## src/rtl/traffic_light_sequencer.sv

```systemverilog
// Main traffic-light FSM: times each phase from the time_parameter value with a 1 Hz down-counter.
// Optional macro SENSOR_EXTEND_EN enables the one-shot main-green extension on side-street demand.
module traffic_light_sequencer #(
  parameter logic [1:0] CODE_BASE = 2'b00,
  parameter logic [1:0] CODE_EXT  = 2'b01,
  parameter logic [1:0] CODE_YEL  = 2'b10
) (
  input  logic       clk,
  input  logic       reset,
  input  logic       one_hz_enable,
  input  logic       prog_sync,
  input  logic       sensor_sync,
  input  logic       walk_request_sync,
  input  logic [3:0] value,
  output logic [1:0] interval_code,
  output logic [2:0] main_light,
  output logic [2:0] side_light,
  output logic       walk_light,
  output logic       walk_reset
);

  typedef enum logic [2:0] {
    S_MG     = 3'd0,
`ifdef SENSOR_EXTEND_EN
    S_MG_EXT = 3'd1,
`endif
    S_MY     = 3'd2,
    S_WALK   = 3'd3,
    S_SG     = 3'd4,
    S_SY     = 3'd5
  } state_t;

  localparam logic [2:0] LAMP_R = 3'b100;
  localparam logic [2:0] LAMP_Y = 3'b010;
  localparam logic [2:0] LAMP_G = 3'b001;

  state_t     state_q, state_d, state_nxt;
  logic [1:0] code_q, code_d;
  logic [3:0] cnt_q, cnt_d;
  logic       load_q, load_d;
  logic       walk_pend_q, walk_pend_d;
  logic       walk_reset_q, walk_reset_d;
  logic [2:0] main_q, main_d;
  logic [2:0] side_q, side_d;
  logic       walk_q, walk_d;

`ifndef SENSOR_EXTEND_EN
  logic unused_sensor;
  assign unused_sensor = sensor_sync;
`endif

  function automatic logic [1:0] code_of(input state_t s);
    case (s)
`ifdef SENSOR_EXTEND_EN
      S_MG_EXT: code_of = CODE_EXT;
`endif
      S_WALK:   code_of = CODE_EXT;
      S_MY,
      S_SY:     code_of = CODE_YEL;
      default:  code_of = CODE_BASE;
    endcase
  endfunction

  // Returns {main, side, walk}
  function automatic logic [6:0] lamps_of(input state_t s);
    case (s)
      S_MY:    lamps_of = {LAMP_Y, LAMP_R, 1'b0};
      S_WALK:  lamps_of = {LAMP_R, LAMP_R, 1'b1};
      S_SG:    lamps_of = {LAMP_R, LAMP_G, 1'b0};
      S_SY:    lamps_of = {LAMP_R, LAMP_Y, 1'b0};
      default: lamps_of = {LAMP_G, LAMP_R, 1'b0};
    endcase
  endfunction

  always_comb begin
    state_nxt = S_MG;
    case (state_q)
`ifdef SENSOR_EXTEND_EN
      S_MG:     state_nxt = sensor_sync ? S_MG_EXT : S_MY;
      S_MG_EXT: state_nxt = S_MY;
`else
      S_MG:     state_nxt = S_MY;
`endif
      S_MY:     state_nxt = walk_pend_q ? S_WALK : S_SG;
      S_WALK:   state_nxt = S_SG;
      S_SG:     state_nxt = S_SY;
      S_SY:     state_nxt = S_MG;
      default:  state_nxt = S_MG;
    endcase
  end

  always_comb begin
    state_d      = state_q;
    cnt_d        = cnt_q;
    load_d       = load_q;
    walk_reset_d = 1'b0;
    walk_pend_d  = walk_pend_q | walk_request_sync;
    if (prog_sync) begin
      state_d = S_MG;
      load_d  = 1'b1;
    end else if (load_q) begin
      // A zero interval still needs one tick so the phase is visible
      cnt_d  = (value == 4'd0) ? 4'd1 : value;
      load_d = 1'b0;
    end else if (one_hz_enable) begin
      if (cnt_q > 4'd1) begin
        cnt_d = cnt_q - 4'd1;
      end else begin
        state_d = state_nxt;
        load_d  = 1'b1;
        if (state_nxt == S_WALK) begin
          walk_pend_d  = 1'b0;
          walk_reset_d = 1'b1;
        end
      end
    end
    code_d                   = code_of(state_d);
    {main_d, side_d, walk_d} = lamps_of(state_d);
  end

  always_ff @(posedge clk) begin
    if (reset) begin
      state_q      <= S_MG;
      code_q       <= 2'b00;
      cnt_q        <= 4'd0;
      load_q       <= 1'b1;
      walk_pend_q  <= 1'b0;
      walk_reset_q <= 1'b0;
      main_q       <= LAMP_G;
      side_q       <= LAMP_R;
      walk_q       <= 1'b0;
    end else begin
      state_q      <= state_d;
      code_q       <= code_d;
      cnt_q        <= cnt_d;
      load_q       <= load_d;
      walk_pend_q  <= walk_pend_d;
      walk_reset_q <= walk_reset_d;
      main_q       <= main_d;
      side_q       <= side_d;
      walk_q       <= walk_d;
    end
  end

  assign interval_code = code_q;
  assign main_light    = main_q;
  assign side_light    = side_q;
  assign walk_light    = walk_q;
  assign walk_reset    = walk_reset_q;

endmodule

```

## config.mk

```make
export PLATFORM = asap7
export DESIGN_NAME = traffic_light_sequencer
export DESIGN_NICKNAME = d
export VERILOG_FILES = /design/src/rtl/traffic_light_sequencer.sv
export SDC_FILE = /design/constraint.sdc
export NUM_CORES = 1
export LEC_CHECK = 0
export ABC_AREA = 1
export BUFFER_PORTS_ARGS = -buffer_cell BUFx2_ASAP7_75t_R
export CORE_ASPECT_RATIO = 0.6
export CORE_UTILIZATION = 40
export CORNER = BC
export CTS_CLUSTER_SIZE = 25
export DETAILED_ROUTE_END_ITERATION = 16
export SLEW_MARGIN = 15
export SYNTH_ARGS = -nofsm -noshare
export SYNTH_HDL_FRONTEND = slang
export SYNTH_SLANG_ARGS = --single-unit
```

## constraint.sdc

```tcl
# times in ps, capacitances in fF
create_clock -name clk -period 200 [get_ports clk]
set_input_delay 50 -clock clk [delete_from_list [all_inputs] [get_ports clk]]
set_output_delay 50 -clock clk [all_outputs]
set_load 5 [all_outputs]
```

==> run summary, run 1 <==
Clock tree synthesis selected as its root buffer the cell BUFx2. Tracing the worst setup path back leads to its startpoint at state_q[1]. Once detailed placement completed, the half-perimeter wirelength came to 222 microns. The number of instances in the synthesized netlist is 133.

Headroom to the max-slew limit came out at 83.5%. The area of the die was 70.8 sq um; the max-slew violation count was 0. From bottom edge to top edge, the die measures 6.93 microns.

From left edge to right edge, the die measures 10.2 microns. The total number of yosys warnings was 1; the number of gates given a new drive strength after cts was 0. Power comes to 311 uW. The final-report hold violation count was 0. The final weighted congestion in routability-driven placement was 0.546. After detailed routing, the average wire length per cell comes to 1.36 microns.

The cell area after layout is 19.1 sq um. At the pin with the least slew margin, the transition time is 52.9 ps. After detailed routing, the number of vias per cell comes to 5.54. The share of synthesized area in the top cell type comes to 34.2%. For the overall overflow remaining after global route, the log shows 0. The final cell utilization of the core was 51.1%; the distinct cell type count after synthesis was 24. The run gives 1030 as the via count of the first global-routing pass. Setup violations remaining at the end of the flow were counted as 0. The average size of a mapped cell is 0.122 sq um.

The number of buffers created by CTS came out at 3. The run gives 19 as the clock sink count. The startpoint identified for the worst hold timing path is walk_request_sync. The type of the worst min-delay path is input pin to register.

The run gives 0 as the DRC violation count after routing. For this configuration, the core starts out at a cell density of 43.3%. Entering global routing, the biggest net connects 12 pins.

Of all nets on the critical path, the largest fanout is 5. The DRC marker count from the first detailed-route iteration was 3; the final hold slack was 30.8 ps. The first global-routing pass estimated 445 microns of wire. 0 antenna diodes ended up in the layout. Dividing total power by cell area gives a power density of 16200 nW/um^2. The count of H-tree levels built during CTS is 1, and the area of the core is 37.4 sq um.

The summed negative setup slack over all endpoints was 0 ps. The sequential area share after synthesis is 34.2%, and the net count after synthesis is 143. For the source-to-sink clock delay at the later pin of the worst-skew pair, the log shows 35 ps. In the synthesized netlist the dominant register cell turns out to be DFFHQNx1. For the worst supply voltage drop on vdd, the log shows 4280 uV. Buffers inserted during post-CTS setup optimization: 0. During placement, the flow inserted port buffers numbering 18.

The endpoint required time on the critical path came out at 227 ps. The run gives 20 as the top-level port count. Wires add up to 261 microns.

The library cells used most frequently in the layout, excluding fill and tap cells, are INVx1, BUFx2, DFFHQNx1. The number of nets still failing antenna checks after routing is 0. The compound-cell area share of the yosys netlist works out to 20.9%. The run gives 218 ps as the data arrival time of the critical path.

The first TritonRoute pass finished after 2 iterations. Number of flip-flops and latches in the synthesized netlist: 19. Summing the areas of all fa, ha and maj instances in the mapped netlist gives 0% of the synthesized area.

After synthesis, the largest family of logic cells by area is simple AND/OR/NAND/NOR gates. The xor and xnor area share after synthesis is 0%, and the cell leakage power is 11.9 nW. The tools report the number of maximum-capacitance violations as 0. For the post-cts hold buffer count, the log shows 0. Setup repair after global routing left no endpoint under its margin. The clock period could shrink to 190 ps.

The placed cell count came out at 188. The post-route clock period utilization was 95.1%; the clock-pin slew of the registers on the worst-case setup and hold paths was 26 ps. The total number of nets in the final design is 169, and the synthesis-to-finish area growth is 18.1%.

STA classifies the critical path endpoint as a register. The tools report the achievable clock frequency as 5260 MHz. Global routing used 4.98% of the available tracks across all layers.

Summing all placed instances gives a cell area of 18.7 sq um. TritonCTS built the clock tree. Yosys attributes the largest share of cell area to DFFHQNx1, NAND2x1, NOR2x1. Origin of the critical flop-to-flop path: state_q[1]. The start-to-end type of the worst setup path was register to register. The post-route netlist has 30.4% of its cells at a drive strength greater than 1. The flow ran to the end, and the final reports show no timing, DRC or antenna violations. After synthesis, the share of flip-flops with an asynchronous set or reset is 0%. Final worst setup slack: 9.79 ps. The finished layout holds 192 standard cells, fillers aside. Number of core rows: 17. Leaving out fill and tap cells, the most frequent cell in the layout is INVx1. The synthesized design spends more area on one cell type than any other, namely DFFHQNx1.

The routed via count was 1063. The clock passes through at most 2 buffers. Critical path startpoint category: a register. Timing analysis after detailed placement gives a worst setup slack of 10.7 ps.

The clock skew is 2.58 ps, and the basic-gate share of the synthesized area counting and, or, nand and nor cells is 34.3%. The mapped netlist covers 16.2 sq um.
-- sequential cells by signal, summed over array words and instances, names as in the netlist --
name / count
state_q: 3
walk_light: 1
cnt_q: 4
walk_pend_q: 1
walk_reset: 1
side_light: 3
load_q: 1
main_light: 3
interval_code: 2
-- per-layer routing --
layer	share of wire, %	wire [microns]	global-route usage, %	vias up
M6	0	0	0	0
M4	7.3	19	2.49	11
M3	37	97	7.88	36
M7	0	0	0	-
M1	-	-	-	463
M2	52	135	13.1	553
M5	3.4	9	1.20	0
-- worst max-delay path, cell delays in order (launching register included) --
cell and delay [ps]:
DFFHQNx1 59, NAND2x2 21, INVx2 11, NOR2x2 11, INVx1 8, NAND2x1 17, OAI21x1 14, NOR2x1 18
NAND2x2 12, OAI21x1 10
-- cells in the mapped netlist (2+ instances only) --
| library cell | n |
|---|---|
| OA211x2 | 2 |
| NOR2x2 | 5 |
| NOR3x1 | 2 |
| NOR2x1 | 15 |
| NAND2x2 | 4 |
| AOI22x1 | 3 |
| BUFx2 | 2 |
| AO21x1 | 7 |
| OAI22x1 | 2 |
| NAND2x1 | 18 |
| AND2x2 | 4 |
| DFFHQNx1 | 19 |
| OAI21x1 | 8 |
| AOI21x1 | 6 |
| INVx1 | 24 |
| INVx2 | 2 |
| BUFx6f | 2 |
| AND3x1 | 2 |
-- layout make-up --
type | count | area (sq um)
Clock buffer | 4 | 0.452
Tap cell | 34 | 0.991
Inverter | 27 | 1.28
Multi-Input combinational cell | 83 | 8.94
Sequential cell | 19 | 5.54
Fill cell | 213 | 18.3
Timing Repair Buffer | 25 | 1.92
-- cells by family (layout without fill, tap and decap cells) --
logic type | after synthesis | after routing
flops | 19 | 19
compound gates | 29 | 29
buf+inv | 31 | 56
simple gates | 54 | 54
-- power breakdown --
part / switching, mW / leakage [nW] / internal [mW]
Sequential: 0.00516 / 3.01 / 0.147
Clock: 0.0476 / 0.359 / 0.0542
Combinational: 0.0341 / 8.53 / 0.0220
Total: 0.0869 / 11.9 / 0.224
-- worst paths after layout --
path | endpoint | slack [ps] | cells past startpoint
min | walk_pend_q | 31 | 3
min reg2reg | walk_pend_q | 46 | 1
max | main_light[2] | 10 | 9
max reg2reg | main_light[2] | 10 | 9
Note: power is estimated with default switching activity, not from simulation.
==> run 2, diff against run 1 <==
BUFFER_PORTS_ARGS = -buffer_cell BUFx4_ASAP7_75t_R   (was -buffer_cell BUFx2_ASAP7_75t_R)
CELL_PAD_IN_SITES_DETAIL_PLACEMENT = 2   (was default)
CELL_PAD_IN_SITES_GLOBAL_PLACEMENT = 2   (was default)
CORE_MARGIN = 1.2   (was default)
CORE_UTILIZATION = 35   (was 40)
PLACE_DENSITY_LB_ADDON = 0.1   (was default)
==> run 2 against run 1 <==
  * Global-route usage about the same
  * Clock power about the same
  * Via count up 2.1%
  * Clock skew up 0.57 ps
  * Largest cell class unchanged
==> run summary, run 2 (same netlist as run 1, synthesis figures left out) <==
The share of final-layout standard cells stronger than drive strength 1 is 29.9% (-0.44 points), and the number of gates given a new drive strength after cts is 0 (unchanged). The transition at the pin with the smallest max-transition slack is 41.2 ps (-11.8 ps). The power per cell area was 16000 nW/um^2 (-1.6%); the clock sink count was 19 (unchanged). Cell leakage power: 12.6 nW (+5.9%).

The nature of the critical path endpoint is a register. The logs give 313 uW (+0.90%) for the post-route total power and 0 (unchanged) for the post-cts hold buffer count. For the first-pass iteration count of the detailed router, the log shows 2 (unchanged). The run gives 1 (unchanged) as the count of H-tree levels built during CTS.

The critical path startpoint category was a register. The starting density of the core came out at 38.3% (-4.9 points). Start-to-end type of the worst setup path: register to register.

Setup repair after global routing left no endpoint under its margin. The clock skew was 3.15 ps (+0.574 ps); the number of I/O port buffers was 18 (unchanged). The clock period minus worst slack works out to 188 ps (-1.82 ps). The number of maximum-capacitance violations is 0 (unchanged). For the source-to-sink clock delay at the later pin of the worst-skew pair, the log shows 35 ps (about the same). Maximum single-stage delay on the critical path: 54 ps (-6 ps). The run gives 0 ps (unchanged) as the summed negative setup slack over all endpoints.

The combinational power share is 19.1% (+1.0 points). The final worst setup slack was 11.6 ps (+1.82 ps). The worst max-slew margin expressed relative to the limit was 87.1% (+3.7 points).

Type of the worst min-delay path: input pin to register. The max-slew violation count is 0 (unchanged), and the via density per instance is 5.62 (+1.5%). Relative to the synthesized area, the layout overhead comes to 21.2%. The logs give 3210 uV (-25%) for the worst supply voltage drop on vdd and 2 (unchanged) for the number of buffers between clock root and the deepest sink.

For the buffers inserted during post-CTS setup optimization, the log shows 0 (unchanged). The final-report hold violation count is 0 (unchanged). The switching component of the power is 87.3 uW (+0.45%). The final weighted congestion in routability-driven placement came out at 0.560 (+2.7%). The number of nets still failing antenna checks after routing was 0 (unchanged); the achievable clock frequency was 5310 MHz (+0.97%). Total length of routed wires: 315 microns (+21%). The signal on the critical path passes through NAND2x2 > INVx2 > NOR2x2 > INVx1 > NAND2x1 > OAI21x1 > NOR2x1 > NAND2x2 > OAI21x1.

The cell area after layout came out at 19.6 sq um (+2.6%). The run gives 5.03% (+0.045 points) as the overall fraction of global-route tracks in use. The DRC violation count after routing is 0 (unchanged), and the average wire length per cell after detail routing is 1.63 microns (+20%). The number of setup violations in the final report is 0 (unchanged). The run gives 48.5% (-0.6 points) as the sequential share of power. For the total number of nets in the final design, the log shows 168 (-0.59%). Detailed-placement wirelength estimate: 272 microns (+23%). Via count of the first global-routing pass: 1163 (+13%). TritonCTS built the clock tree. The endpoint required time on the critical path is 227 ps (about the same).

Among all stages on the critical path, the largest delay is contributed by DFFHQNx1. For the final hold slack, the log shows 29.1 ps (-1.66 ps). Net switching fraction of the power: 27.9% (-0.13 points). Leaving out fill and tap cells, the most frequent cell in the layout is INVx1. The number of core rows was 18 (+1); the clock-pin slew of the registers on the worst-case setup and hold paths was 26 ps (about the same). Horizontal die dimension: 11.2 microns (+9.5%). For the area of the core, the log shows 42.3 sq um (+13%). For the overall overflow remaining after global route, the log shows 0 (unchanged). The floorplan die height is 7.67 microns (+11%). In the layout the commonest cells are INVx1, DFFHQNx1, NAND2x1, BUFx4, NOR2x1. The worst-case setup slack after placement is 9.05 ps (-1.69 ps). The top-level port count is 20 (unchanged). The routed via count is 1085 (+2.1%). The run finished with clean final reports. CTS placed an instance of BUFx2 at the clock tree root. The number of inserted diodes came out at 0 (unchanged). The run gives 12 (unchanged) as the largest net degree at the start of global routing. For the area of the die, the log shows 85.8 sq um (+21%). Internal power: 226 uW (+1.1%).

The register with the most flip-flops in the final layout is cnt_q. The clock share of power was 32.4% (-0.4 points). The data arrival time of the critical path was 215 ps (-3 ps); the global-route wire length before repair was 543 microns (+22%). The critical-path maximum fanout came out at 4 (-1). The run gives 7 (+4) as the DRC marker count from the first detailed-route iteration.

The area after detailed placement was 19.2 sq um (+2.7%); the flip-flop count of the largest register after layout was 4 (unchanged). The post-route clock period utilization is 94.2% (-0.91 points). The run gives 3 (unchanged) as the number of buffers created by CTS.
## run 2: cell count changes in the layout (fill, tap and decap cells not counted)
| cell | previous run | this run |
|---|---|---|
| BUFx2 | 21 | 3 |
| BUFx4 | 0 | 18 |
| BUFx3 | 7 | 6 |
## run 2: metrics by stage
stage	instances	util (%)
2_1_floorplan	133	-
3_3_place_gp	189	45.4
3_5_place_dp	189	45.4
4_1_cts	193	46.4
5_1_grt	193	46.4
6_report	193	46.4
## run 2: critical path, delay by kind of cell (launching register included)
family / cells / cell delay, ps
AND/OR/NAND/NOR: 5 / 79
flip-flops: 1 / 54
AO/OA/AOI/OAI: 2 / 23
buffers and inverters: 2 / 23
## run 2: layout make-up
type | instances | area [sq um]
clock buffer | 4 | 0.452
fill | 292 | 22.6
inverter | 27 | 1.28
multi-input combinational | 83 | 8.94
sequential | 19 | 5.54
tap | 36 | 1.05
timing repair buffer | 24 | 2.36
## run 2: final timing paths
check	startpoint	end	slack, ps	depth (start not counted)
worst min-delay path	reset	cnt_q[3]	29	2
worst max register to register	state_q[0]	main_light[2]	12	9
worst min register to register	walk_pend_q	walk_pend_q	46	1
worst max-delay path	state_q[0]	main_light[2]	12	9
## run 2: power groups by stage
stage | clock (mW) | sequential, mW | combinational, mW
after CTS | 0.103 | 0.152 | 0.0601
after global placement | 0 | 0.158 | 0.0592
after detailed placement | 0 | 0.158 | 0.0598
final | 0.101 | 0.152 | 0.0598
after floorplan | 0 | 0.158 | 0.0470
after global routing | 0.107 | 0.153 | 0.0628
## run 2: metal layers
| metal | part of all wire [%] | global-route usage [%] | wire length [microns] | vias to the layer above |
|---|---|---|---|---|
| M7 | 0 | 0 | 0 | - |
| M6 | 0 | 0 | 0 | 0 |
| M5 | 4.1 | 2.34 | 13 | 0 |
| M4 | 4.1 | 1.32 | 13 | 11 |
| M3 | 41 | 8.66 | 128 | 36 |
| M2 | 50 | 12.3 | 159 | 577 |
| M1 | - | - | - | 461 |
